**src/rtl/yarp_pkg.sv**
```systemverilog
// Shared encodings for the yarp core: memory access sizes and the LSU state machine.
package yarp_pkg;

  typedef enum logic [1:0] {
    BYTE      = 2'b00,
    HALF_WORD = 2'b01,
    WORD      = 2'b11
  } mem_size_t;

  typedef enum logic [2:0] {
    IDLE,
    LD_REQ,
    LD_DATA,
    RMW_RD,
    RMW_MERGE,
    ST_WR,
    RESP
  } lsu_state_t;

  // Misaligned halfword/word accesses and the unused size code 2'b10 are rejected.
  function automatic logic access_err(input logic [1:0] size, input logic [1:0] off);
    logic err;
    err = 1'b0;
    if (size == 2'b10) err = 1'b1;
    else if (size == HALF_WORD && off[0]) err = 1'b1;
    else if (size == WORD && off != 2'b00) err = 1'b1;
    return err;
  endfunction

endpackage

```
**src/rtl/yarp_lsu_align.sv**
```systemverilog
// Lane handling for the LSU: load extraction/extension and sub-word store merge.
module yarp_lsu_align
  import yarp_pkg::*;
(
  input  logic [31:0] rd_word,
  input  logic [1:0]  off,
  input  logic [1:0]  size,
  input  logic        zero_extnd,
  input  logic [31:0] wdata,
  output logic [31:0] ld_data,
  output logic [31:0] st_word
);

  logic [7:0]  byte_lane;
  logic [15:0] half_lane;

  always_comb begin
    byte_lane = rd_word[{off, 3'b000} +: 8];
    half_lane = rd_word[{off[1], 4'b0000} +: 16];
    ld_data   = rd_word;
    case (size)
      BYTE:      ld_data = zero_extnd ? {24'b0, byte_lane} : {{24{byte_lane[7]}}, byte_lane};
      HALF_WORD: ld_data = zero_extnd ? {16'b0, half_lane} : {{16{half_lane[15]}}, half_lane};
      default:   ld_data = rd_word;
    endcase
  end

  // Halfword offsets are already known to be even, so off[1] picks the lane pair.
  always_comb begin
    st_word = rd_word;
    case (size)
      BYTE:      st_word[{off, 3'b000} +: 8]     = wdata[7:0];
      HALF_WORD: st_word[{off[1], 4'b0000} +: 16] = wdata[15:0];
      default:   st_word = wdata;
    endcase
  end

endmodule

```
**src/rtl/yarp_lsu.sv**
```systemverilog
// Load/store unit: turns core loads/stores into word-wide data_mem accesses,
// doing lane extraction on loads and read-modify-write on sub-word stores.
module yarp_lsu
  import yarp_pkg::*;
(
  input  logic        clk,
  input  logic        reset_n,
  input  logic        req_valid_i,
  output logic        req_ready_o,
  input  logic        req_wr_i,
  input  logic [31:0] req_addr_i,
  input  logic [31:0] req_wdata_i,
  input  logic [1:0]  req_size_i,
  input  logic        req_zero_extnd_i,
  output logic        rsp_valid_o,
  output logic [31:0] rsp_rdata_o,
  output logic        rsp_err_o,
  output logic        data_req_o,
  output logic        data_wr_o,
  output logic [31:0] data_addr_o,
  output logic [31:0] data_wr_data_o,
  output logic [1:0]  data_byte_en_o,
  output logic        data_zero_extnd_o,
  input  logic [31:0] data_mem_rd_data_i
);

  // Handshake: a request transfers on a rising edge where req_valid_i && req_ready_o;
  // req_ready_o is high only in IDLE, so a busy unit leaves the core holding its request.
  // rsp_valid_o is a single-cycle pulse with no back-pressure.

  lsu_state_t  state;
  lsu_state_t  state_nxt;
  logic [31:0] addr_q;
  logic [31:0] wdata_q;
  logic [1:0]  size_q;
  logic        wr_q;
  logic        zext_q;
  logic        err_q;
  logic [31:0] rdata_q;
  logic [31:0] wr_word_q;
  logic [31:0] ld_data;
  logic [31:0] st_word;
  logic        accept;

  assign accept = req_valid_i && req_ready_o;

  yarp_lsu_align u_align (
    .rd_word    (data_mem_rd_data_i),
    .off        (addr_q[1:0]),
    .size       (size_q),
    .zero_extnd (zext_q),
    .wdata      (wdata_q),
    .ld_data    (ld_data),
    .st_word    (st_word)
  );

  always_ff @(posedge clk or posedge reset_n) begin
    if (reset_n) begin
      state     <= IDLE;
      addr_q    <= '0;
      wdata_q   <= '0;
      size_q    <= '0;
      wr_q      <= 1'b0;
      zext_q    <= 1'b0;
      err_q     <= 1'b0;
      rdata_q   <= '0;
      wr_word_q <= '0;
    end else begin
      state <= state_nxt;
      if (accept) begin
        addr_q    <= req_addr_i;
        wdata_q   <= req_wdata_i;
        size_q    <= req_size_i;
        wr_q      <= req_wr_i;
        zext_q    <= req_zero_extnd_i;
        err_q     <= access_err(req_size_i, req_addr_i[1:0]);
        rdata_q   <= '0;
        wr_word_q <= req_wdata_i;
      end
      if (state == LD_DATA) rdata_q <= ld_data;
      if (state == RMW_MERGE) wr_word_q <= st_word;
    end
  end

  always_comb begin
    state_nxt   = state;
    req_ready_o = 1'b0;
    rsp_valid_o = 1'b0;
    rsp_err_o   = 1'b0;
    data_req_o  = 1'b0;
    data_wr_o   = 1'b0;
    case (state)
      IDLE: begin
        req_ready_o = 1'b1;
        if (req_valid_i) begin
          if (access_err(req_size_i, req_addr_i[1:0])) state_nxt = RESP;
          else if (!req_wr_i)                           state_nxt = LD_REQ;
          else if (req_size_i == WORD)                  state_nxt = ST_WR;
          else                                          state_nxt = RMW_RD;
        end
      end
      LD_REQ: begin
        data_req_o = 1'b1;
        state_nxt  = LD_DATA;
      end
      LD_DATA:   state_nxt = RESP;
      RMW_RD: begin
        data_req_o = 1'b1;
        state_nxt  = RMW_MERGE;
      end
      RMW_MERGE: state_nxt = ST_WR;
      ST_WR: begin
        data_req_o = 1'b1;
        data_wr_o  = 1'b1;
        state_nxt  = RESP;
      end
      RESP: begin
        rsp_valid_o = 1'b1;
        rsp_err_o   = err_q;
        state_nxt   = IDLE;
      end
      default: state_nxt = IDLE;
    endcase
  end

  // Memory-side outputs come only from registered state, never from req_*.
  assign data_addr_o       = {addr_q[31:2], 2'b00};
  assign data_wr_data_o    = (state == ST_WR) ? wr_word_q : '0;
  assign data_byte_en_o    = WORD;
  assign data_zero_extnd_o = 1'b1;
  assign rsp_rdata_o       = rdata_q;

endmodule

```
**config.mk**
```make
export PLATFORM = ihp-sg13g2
export DESIGN_NAME = yarp_lsu
export DESIGN_NICKNAME = d
export VERILOG_FILES = /design/src/rtl/yarp_pkg.sv /design/src/rtl/yarp_lsu_align.sv /design/src/rtl/yarp_lsu.sv
export SDC_FILE = /design/constraint.sdc
export NUM_CORES = 1
export LEC_CHECK = 0
export ABC_AREA = 0
export BUFFER_PORTS_ARGS = -buffer_cell sg13g2_buf_2
export CORE_MARGIN = 20
export CORE_UTILIZATION = 30
export CTS_CLUSTER_DIAMETER = 40
export DETAILED_ROUTE_END_ITERATION = 8
export GPL_TIMING_DRIVEN = 0
export PLACE_DENSITY = 0.6
export RECOVER_POWER = 100
export SKIP_CTS_REPAIR_TIMING = 1
export SYNTH_ARGS = -nofsm -noshare
export SYNTH_HDL_FRONTEND = slang
export SYNTH_SLANG_ARGS = --single-unit
```
**constraint.sdc**
```tcl
create_clock -name clk -period 9.2 [get_ports clk]
set_input_delay 1.84 -clock clk [delete_from_list [all_inputs] [get_ports clk]]
set_output_delay 1.84 -clock clk [all_outputs]
set_load 0.03 [all_outputs]
```
==> flow_summary_export.csv, run 1 <==
group,metric,value,unit
synth,syn-instance-count,700,
sta,finClkSkew,0.00802,ns
drt,avgViaCountPerCell,6.24,
clock_tree,cts_tree,"done",
synth,synth-seq-area-share,0.514,
die,nWellTaps,0,
status,violations,"max-fanout violations",
synth,syn_area,12900,sq um
critical_path,worst-path-max-fanout,8,
synth,ys_types,34,
critical_path,crit_path_top_delay_cell,"nor2_1",
die,rows,54,
drt,wl_per_cell,38.2,um
sta,finalHoldViolCount,0,
die,start_util,0.305,
drt,drt-total-wl,39400,um
power,peakVddDrop,0.00392,V
cells_and_area,diodes,0,
placement,io_buffer_count,200,
flow_run,cap_violations,0,
placement,dp_hpwl,32400,um
critical_path,slowest_delay,0.26,ns
clock_tree,clkTransAtPathRegs,0.03,ns
critical_path,path_class,"flop to output port",
sta,period_share,0.418,
drt,metal3WireLength,18500,um
die,die_area,61100,sq um
cells_and_area,multi_input_area,5060,sq um
die,core,42200,sq um
cells_and_area,n_fill_cell,2715,
sta,finalMaxSlewViolations,0,
sta,tightest_slew,0.385,ns
drt,first_iter_violations,334,
drt,firstDrtPassIters,4,
global_route,grt_max_degree,17,
status,outcome,"complete, but fails checks",
global_route,antenna_found_initial,0,
sta,period_minus_slack,3.85,ns
cells_and_area,nNetsFinal,1129,
critical_path,start_kind,"flop",
worst_hold_path,min_path_type,"flop to flop",
clock_tree,cts_sinks,135,
synth,synthFlopType,"dfrbpq_1",
placement,gp_routability_congestion,0.555,
drt,wl_metal2,19300,um
sta,grt_setup_unrepaired,"no",
drt,route.detailed.drc,0,
cells_and_area,layout-drive-gt1-share,0.187,
die,fp.dieW,247,um
sta,finalSetupTns,0,ns
synth,syn_area_per_cell,18.4,sq um
critical_path,required,7.36,ns
global_route,grt-ovfl-total,0,
synth,yosysMostFrequentCell,"dfrbpq_1",
power,pwr_density_cell,186,nW/um^2
die,ioPinCount,207,
global_route,grt_first_pass_wirelength,57000,um
sta,relSlewSlack,0.846,
synth,synth_warnings,1,
synth,synth_commonest_cells,"dfrbpq_1, nand3_1, mux2_1, a22oi_1, and2_1",
synth,synth_area_leaders,"dfrbpq_1, mux2_1, nand3_1",
sta,worst_hold_slack,0.294,ns
clock_tree,cts_buffers,49,
drt,highest_layer,"Metal4",
sta,clock.fmax,0.260,GHz
cells_and_area,syn2layout_area_growth,27.5,%
clock_tree,clock_latency,0.37,ns
sta,setup_viol,0,
critical_path,cpMostUsedCell,"buf_1",
cells_and_area,seq_area,6610,sq um
global_route,grt_pass1_vias,7009,
clock_tree,ctsHtreeMaxLevel,5,
clock_tree,cts_root_buf,"buf_8",
synth,netlist.top_cell.by_area,"dfrbpq_1",
critical_path,critPathCaptureType,"output port",
drt,dr_total_vias,6430,
sta,drv_fanout,1,
critical_path,arrival,2.01,ns
critical_path,worstPathCellList,"buf_16, buf_1, nand2b_1, nor2_1, buf_1, buf_1, and2_1, buf_1",
drt,ant_nets,0,
synth,yosys.area.top_type_share,0.514,
power,power.leakage,1.71,uW
global_route,groute.usage.overall,0.0848,
die,die_h,247,um
clock_tree,clock_tree.buffer_depth,3,
synth,ys_ff_latch,135,
drt,dr_wl_metal4,1580,um
==> layer usage <==
layer   global-route usage  vias up
Metal5                   0        -
Metal4             0.00307        0
Metal3               0.142      147
Metal2               0.200     3035
Metal1                   -     3248
==> final cells by class <==
| class | instances | area share |
|---|---|---|
| plain buffers | 97 | 0.0565 |
| clock buffers | 49 | 0.0916 |
| clock inverters | 7 | 0.00232 |
| inverters | 15 | 0.00497 |
| multi-input cells | 451 | 0.308 |
| flip-flops and latches | 135 | 0.403 |
| tie cells | 5 | 0.00221 |
| repair buffers | 272 | 0.132 |
==> path summary, 6_finish.rpt <==
path	cells after the start	endpoint	from	slack, ns
setup / recovery	8	data_wr_data_o[29]	state[0]	5.35
hold reg to reg	2	rsp_rdata_o[8]	rsp_rdata_o[8]	0.29
max in group asynchronous	7	wdata_q[16]	reset_n	6.44
min in group asynchronous	4	rsp_rdata_o[13]	reset_n	2.02
setup reg to reg	11	wdata_q[28]	state[0]	7.04
hold / removal	2	rsp_rdata_o[8]	rsp_rdata_o[8]	0.29
==> report_power, final <==
group / switching, uW / internal, uW / total [uW]
Combinational: 615 / 422 / 1040
Clock: 219 / 517 / 738
Sequential: 107 / 1180 / 1290
Total: 942 / 2120 / 3060
==> flip-flops by register name, summed over array words and instances (netlist names) <==
register     cells
rsp_rdata_o     32
state            3
addr_q          32
err_q            1
wdata_q         32
zext_q           1
size_q           2
wr_word_q       32
==> critical path, delay by kind of cell (launching register included) <==
family | cells | cell delay, ns
buffers and inverters | 5 | 0.90
DFF | 1 | 0.21
and+or+nand+nor | 3 | 0.52
==> cells in the final DEF (no fill, tap or decap), drive strengths merged, types with 3 or more instances in the layout <==
| cell type | synthesis | final |
|---|---|---|
| a21o | 27 | 27 |
| a21oi | 5 | 5 |
| a221oi | 23 | 23 |
| a22oi | 52 | 52 |
| and2 | 50 | 50 |
| and3 | 9 | 9 |
| buf | 97 | 417 |
| dfrbpq | 135 | 135 |
| inv | 15 | 22 |
| mux2 | 64 | 64 |
| nand2 | 45 | 45 |
| nand2b | 6 | 6 |
| nand3 | 73 | 73 |
| nand4 | 14 | 14 |
| nor2 | 19 | 19 |
| nor2b | 12 | 12 |
| nor3 | 3 | 3 |
| o21ai | 38 | 38 |
| or2 | 4 | 4 |
| tiehi | 1 | 3 |
==> cells by family (layout without fill, tap and decap cells) <==
family | count (synthesis) | in the layout | synth area share
other cells | 2 | 5 | 0.00113
simple gates | 240 | 240 | 0.171
compound gates | 145 | 145 | 0.128
buf+inv | 112 | 440 | 0.0910
flops | 135 | 135 | 0.514
mux | 66 | 66 | 0.0961
==> per-stage QoR <==
stage	area, sq um	cells	util	setup WS, ns	power, uW
floorplan	12900	703	-	4.85	1990
global placement	14700	903	0.348	3.75	2340
detailed placement	15200	975	0.361	5.86	2390
finish	16400	1031	0.389	5.35	3060
CTS	16800	1031	0.397	5.45	3130
global route	16400	1031	0.389	5.14	3210
No activity file was read; power rests on OpenSTA's default activity.
==> run 2, diff against run 1 <==
clock period = 3.8 ns   (was 9.2 ns; I/O delays follow)
==> run 2 against run 1 <==
  * The flow still finishes with violations (max-fanout violations)
  * Clock-buffer cell count did not move
  * Critical path type unchanged
  * Highest routed layer is now Metal5
  * Critical path depth fell by 1
  * Flip-flop and latch count did not move
  * Non-clock buffer count did not move
  * Utilization fell by 0.15 points
  * Register-to-register slack got worse by 6.1 ns
==> flow_summary_export.csv, run 2 (same netlist as run 1, synthesis figures left out) <==
group,metric,value,unit
status,outcome,"complete, but fails checks",
status,violations,"max-fanout violations",
clock_tree,clock_tree.buffer_depth,3,
cells_and_area,nNetsFinal,1129,
critical_path,critPathTopFamily,"buffers and inverters",
power,p_comb_frac,0.336,
die,die_h,247,um
global_route,antenna_found_initial,0,
cells_and_area,n_fill_cell,2720,
flow_run,cap_violations,0,
global_route,grt_pass1_vias,7009,
die,die_area,61100,sq um
die,rows,54,
sta,period_minus_slack,3.11,ns
clock_tree,clock_latency,0.37,ns
power,pwr_density_cell,451,nW/um^2
critical_path,required,3.04,ns
drt,dr_total_vias,6478,
die,core,42200,sq um
clock_tree,ctsHtreeMaxLevel,5,
critical_path,rrSetupSlack,0.94,ns
critical_path,cpMostUsedCell,"buf_1",
power,p_sw_frac,0.309,
sta,tightest_slew,0.451,ns
sta,finalSetupTns,0,ns
placement,io_buffer_count,200,
global_route,grt-ovfl-total,0,
global_route,gr-usage-metal3,0.142,
global_route,grt_max_degree,17,
cells_and_area,syn2layout_area_growth,27.0,%
sta,clock.fmax,0.322,GHz
critical_path,worst-path-max-fanout,8,
clock_tree,clkTransAtPathRegs,0.03,ns
critical_path,path_class,"flop to output port",
global_route,grt-busiest-layer,"Metal2",
critical_path,start_kind,"flop",
cells_and_area,layout_common_cells,"buf_1, dfrbpq_1, buf_2, nand3_1, mux2_1",
cells_and_area,layout-drive-gt1-share,0.182,
critical_path,worstPathCellList,"dlygate4sd3_1, buf_1, nor3_1, dlygate4sd3_1, buf_1, buf_1, buf_1",
power,power.leakage,1.71,uW
critical_path,crit_path_top_delay_cell,"dlygate4sd3_1",
sta,finClkSkew,0.00798,ns
global_route,grt_use_metal4,0.00307,
critical_path,timing.rr.start,"state[0]",
global_route,grt_first_pass_wirelength,57000,um
worst_hold_path,whs_endpoint,"rsp_rdata_o[8]",
power,total_power,7390,uW
critical_path,crit_cells,7,
drt,metal3WireLength,18500,um
sta,worst_slack,0.692,ns
critical_path,slowest_delay,0.47,ns
power,p_int,5100,uW
worst_hold_path,min_path_cells,2,
drt,firstDrtPassIters,4,
sta,setup_viol,0,
sta,finalHoldViolCount,0,
drt,wl_per_cell,38.3,um
drt,first_iter_violations,340,
placement,dp_hpwl,32400,um
clock_tree,cts_buffers,49,
clock_tree,cts_tree,"done",
power,p_seq_frac,0.422,
sta,relSlewSlack,0.820,
placement,gp_routability_congestion,0.555,
drt,avgViaCountPerCell,6.28,
clock_tree,cts_root_buf,"buf_8",
sta,finalMaxSlewViolations,0,
sta,drv_fanout,1,
placement,pre_cts_ws,1.54,ns
cells_and_area,diodes,0,
critical_path,crit_buf_inv,6,
critical_path,rr_worst_depth,10,
critical_path,arrival,2.35,ns
sta,period_share,0.818,
die,start_util,0.305,
critical_path,regToRegEndpoint,"wr_word_q[8]",
drt,drt-total-wl,39500,um
cells_and_area,final_common_cell,"buf_1",
clock_tree,cts_sinks,135,
sta,grt_setup_unrepaired,"no",
global_route,grt_use_metal2,0.200,
worst_hold_path,hold_start,"rsp_rdata_o[8]",
global_route,groute.usage.overall,0.0848,
drt,wl_metal2,19900,um
power,p_sw,2280,uW
critical_path,critPathCaptureType,"output port",
drt,ant_nets,0,
power,peakVddDrop,0.00986,V
worst_hold_path,min_path_type,"flop to flop",
drt,dr_wl_metal4,1060,um
power,pwr-share-clk,0.242,
die,nWellTaps,0,
die,fp.dieW,247,um
drt,route.detailed.drc,0,
die,ioPinCount,207,
run 2: cell count changes in the layout (fill, tap and decap cells not counted), moves of 2 or more:
cell / delta
buf_1: +3
dlygate4sd3_1: +3
buf_8: -3
buf_4: +2
buf_2: -3
run 2: through the flow:
step	cells	hold slack (ns)	cell area, sq um	util
2_1_floorplan	703	0.262	12900	-
3_3_place_gp	903	0.277	14700	0.348
3_5_place_dp	975	0.285	15200	0.361
4_1_cts	1031	0.296	16800	0.397
5_1_grt	1031	0.305	16400	0.387
6_report	1031	0.294	16400	0.387
run 2: area by class of cell:
cell class / count / area [sq um] / share of cell area
clock buffers: 49 / 1500 / 0.0919
repair buffers: 272 / 2160 / 0.132
tie cells: 5 / 36.3 / 0.00222
plain buffers: 97 / 871 / 0.0532
flip-flops and latches: 135 / 6610 / 0.404
multi-input cells: 451 / 5060 / 0.309
inverters: 15 / 81.6 / 0.00499
clock inverters: 7 / 38.1 / 0.00233
run 2: worst max path at each step:
| stage | start | endpoint | slack (ns) |
|---|---|---|---|
| finish | state[0] | req_ready_o | 0.69 |
| global route | state[0] | data_wr_data_o[25] | 0.51 |
| CTS | state[0] | data_wr_data_o[29] | 1.13 |
| detailed placement | state[0] | data_wr_data_o[29] | 1.54 |
| global placement | reset_n | rsp_rdata_o[6] | -0.57 |
| floorplan | reset_n | addr_q[0] | 0.53 |
run 2: per-layer routing:
| metal | vias to the layer above | part of all wire |
|---|---|---|
| Metal1 | 3253 | - |
| Metal2 | 3091 | 0.50 |
| Metal3 | 130 | 0.47 |
| Metal4 | 4 | 0.027 |
| Metal5 | - | 0.00071 |
run 2: worst reg2reg max path, delay by kind of cell, from the launching register on:
family	cells	stage delay [ns]
simple gates	4	0.79
buf+inv	6	1.80
flops	1	0.17
run 2: power by group through the flow:
| stage | Combinational, uW | Sequential, uW | Clock [uW] |
|---|---|---|---|
| 2_1_floorplan | 1660 | 3170 | 0 |
| 3_3_place_gp | 2510 | 3150 | 0 |
| 3_5_place_dp | 2640 | 3140 | 0 |
| 4_1_cts | 2660 | 3120 | 1800 |
| 5_1_grt | 2700 | 3160 | 1860 |
| 6_report | 2490 | 3120 | 1790 |
==> run 3, diff against run 2 <==
ABC_AREA = 1   (was 0)
PLACE_DENSITY = 0.62   (was 0.6)
clock period = 2.6 ns   (was 3.8 ns; I/O delays follow)
==> run 3 against run 2 <==
  * The flow still finishes with violations (max-fanout violations)
  * Setup slack worse by 0.44 ns
  * Critical path depth grew 7
  * Global-route usage is 0.14 points lower
  * Combinational power increased by 46%
  * Routed wire length shrank 2.7%
  * Critical endpoint is now rsp_rdata_o[1]
  * Die area down 0.64%
  * Sequential share of layout area grew 0.11 points
  * Clock-buffer cell count unchanged
  * Sequential power up 44%
  * Hold slack got worse by 0.0063 ns
  * Synthesized cell count up 17%
==> flow_summary_export.csv, run 3 <==
group,metric,value,unit
cells_and_area,final_common_cell,"nand2_1",
cells_and_area,fin_cells,1146,
clock_tree,cts_root_buf,"buf_8",
clock_tree,clock_latency,0.38,ns
status,outcome,"complete, but fails checks",
power,p_int,7360,uW
critical_path,path_class,"flop to flop",
cells_and_area,layout-drive-gt1-share,0.152,
drt,drt-total-wl,38500,um
critical_path,critPathTopFamily,"buffers and inverters",
sta,relSlewSlack,0.878,
sta,grt_setup_unrepaired,"no",
clock_tree,clkTransAtPathRegs,0.02,ns
die,nWellTaps,0,
drt,first_iter_violations,326,
sta,finClkSkew,0.0152,ns
critical_path,regToRegEndpoint,"rsp_rdata_o[1]",
placement,dp_hpwl,32000,um
synth,yosys.area_share.simple,0.224,
placement,io_buffer_count,201,
status,violations,"max-fanout violations",
critical_path,rr_worst_depth,14,
placement,gp_routability_congestion,0.557,
placement,dp.cells,1090,
worst_hold_path,whs_endpoint,"rsp_rdata_o[31]",
flow_run,cap_violations,0,
drt,avgViaCountPerCell,5.86,
synth,syn_area,12800,sq um
sta,finalMaxSlewViolations,0,
drt,firstDrtPassIters,5,
worst_hold_path,min_path_type,"flop to flop",
cells_and_area,final_util,0.395,
synth,synth_compound_area_frac,0.0993,
synth,synth_warnings,1,
critical_path,required,2.86,ns
drt,ant_nets,0,
sta,finalHoldViolCount,0,
die,ioPinCount,207,
sta,drv_fanout,1,
die,fp.dieW,246,um
global_route,grt_pass1_vias,7164,
cells_and_area,diodes,0,
sta,period_share,0.905,
power,power.leakage,1.64,uW
die,start_util,0.310,
critical_path,arrival,2.61,ns
critical_path,crit_buf_inv,7,
critical_path,rrSetupSlack,0.25,ns
power,peakVddDrop,0.0223,V
critical_path,slowest_delay,0.41,ns
power,p_comb_frac,0.339,
global_route,antenna_found_initial,0,
global_route,groute.usage.overall,0.0834,
die,die_area,60700,sq um
sta,finalSetupTns,0,ns
synth,synth_area_leaders,"dfrbpq_1, nand2_1, mux2_1",
synth,synth-xor-area-share,0,
die,die_h,246,um
sta,period_minus_slack,2.35,ns
clock_tree,clock_tree.buffer_depth,3,
cells_and_area,nNetsFinal,1244,
power,p_sw,3390,uW
synth,syn-instance-count,821,
worst_hold_path,min_path_cells,2,
synth,syn_area_per_cell,15.6,sq um
power,pwr_density_cell,659,nW/um^2
critical_path,worstPathCellList,"buf_8, nor2_1, nand2_1, dlygate4sd3_1, buf_1, inv_8, buf_1, nor2_1, buf_8, buf_1, a22oi_1, nand2_1, nand2_1, nand2_2",
synth,netlist.top_cell.by_area,"dfrbpq_1",
synth,synthFlopType,"dfrbpq_1",
drt,dr_total_vias,6720,
critical_path,start_kind,"flop",
critical_path,worst-path-max-fanout,8,
power,p_sw_frac,0.315,
synth,muxShareOfSynthArea,0.0639,
sta,tightest_slew,0.306,ns
synth,synth_commonest_cells,"nand2_1, dfrbpq_1, inv_1, o21ai_1, buf_1",
cells_and_area,layout_common_cells,"nand2_1, buf_1, dfrbpq_1, buf_2, inv_1",
global_route,grt-ovfl-total,0,
synth,ys_ff_latch,135,
sta,clock.fmax,0.425,GHz
cells_and_area,syn2layout_area_growth,27.7,%
global_route,grt_first_pass_wirelength,55200,um
synth,synth_comb_area_leader,"simple AND/OR/NAND/NOR gates",
clock_tree,cts_buffers,49,
power,p_seq_frac,0.417,
critical_path,timing.rr.start,"size_q[1]",
synth,yosys.area.top_type_share,0.518,
synth,yosysMostFrequentCell,"nand2_1",
clock_tree,ctsHtreeMaxLevel,5,
synth,synth-seq-area-share,0.518,
critical_path,critPathCaptureType,"flop",
worst_hold_path,hold_start,"rsp_rdata_o[31]",
die,core,41300,sq um
drt,wl_per_cell,33.6,um
clock_tree,cts_tree,"done",
synth,ys_types,24,
global_route,grt_max_degree,17,
die,rows,53,
critical_path,crit_path_top_delay_cell,"dlygate4sd3_1",
drt,route.detailed.drc,0,
clock_tree,cts_sinks,135,
power,total_power,10800,uW
critical_path,worstSetupStartpoint,"size_q[1]",
sta,setup_viol,0,
power,pwr-share-clk,0.244,
run 3: worst reg2reg max path, stage by stage, from the launching register on:
cell	delay (ns)
dfrbpq_1	0.18
buf_8	0.09
nor2_1	0.23
nand2_1	0.09
dlygate4sd3_1	0.41
buf_1	0.19
inv_8	0.04
buf_1	0.18
nor2_1	0.19
buf_8	0.12
buf_1	0.16
a22oi_1	0.17
nand2_1	0.09
nand2_1	0.06
nand2_2	0.04
run 3: logic make-up (layout without fill, tap and decap cells):
group                  Yosys count  after routing
and+or+nand+nor                361            361
buffers and inverters          147            469
DFF                            135            135
AOI/OAI and AO/OA              131            131
muxes                           45             45
other                            2              5
run 3: metrics by stage:
step	setup slack, ns	hold slack [ns]	area [sq um]
global placement	0.0402	0.282	14600
global route	0.0772	0.301	16300
finish	0.248	0.287	16300
CTS	0.276	0.293	16600
floorplan	0.693	0.277	12800
detailed placement	0.626	0.284	15100
run 3: per-layer routing:
metal,routed length [um],up-vias,track usage
Metal5,24,-,0
Metal1,-,3395,-
Metal2,18000,3155,0.184
Metal4,1160,3,0.00307
Metal3,19200,167,0.150
run 3: area by class of cell:
type                            instances  area, sq um
Timing Repair Buffer                  266         2120
Clock buffer                           49         1500
Fill cell                            2692        24900
Buffer                                 81          700
Clock inverter                          7         38.1
Multi-Input combinational cell        537         4930
Inverter                               66          377
Tie cell                                5         36.3
Sequential cell                       135         6610
run 3: power by group through the flow:
stage | clock [uW] | sequential, uW | combinational (uW)
after detailed placement | 0 | 4500 | 3830
after global placement | 0 | 4500 | 3630
after floorplan | 0 | 4530 | 2430
after CTS | 2640 | 4490 | 3840
final | 2630 | 4480 | 3640
after global routing | 2750 | 4550 | 4020
run 3: how the worst max path moves through the flow:
| stage | cells past startpoint | end |
|---|---|---|
| 6_report | 14 | rsp_rdata_o[1] |
| 5_1_grt | 12 | wr_word_q[3] |
| 2_1_floorplan | 1 | addr_q[0] |
| 3_3_place_gp | 2 | rsp_rdata_o[23] |
| 3_5_place_dp | 7 | rsp_rdata_o[16] |
| 4_1_cts | 7 | data_wr_data_o[30] |
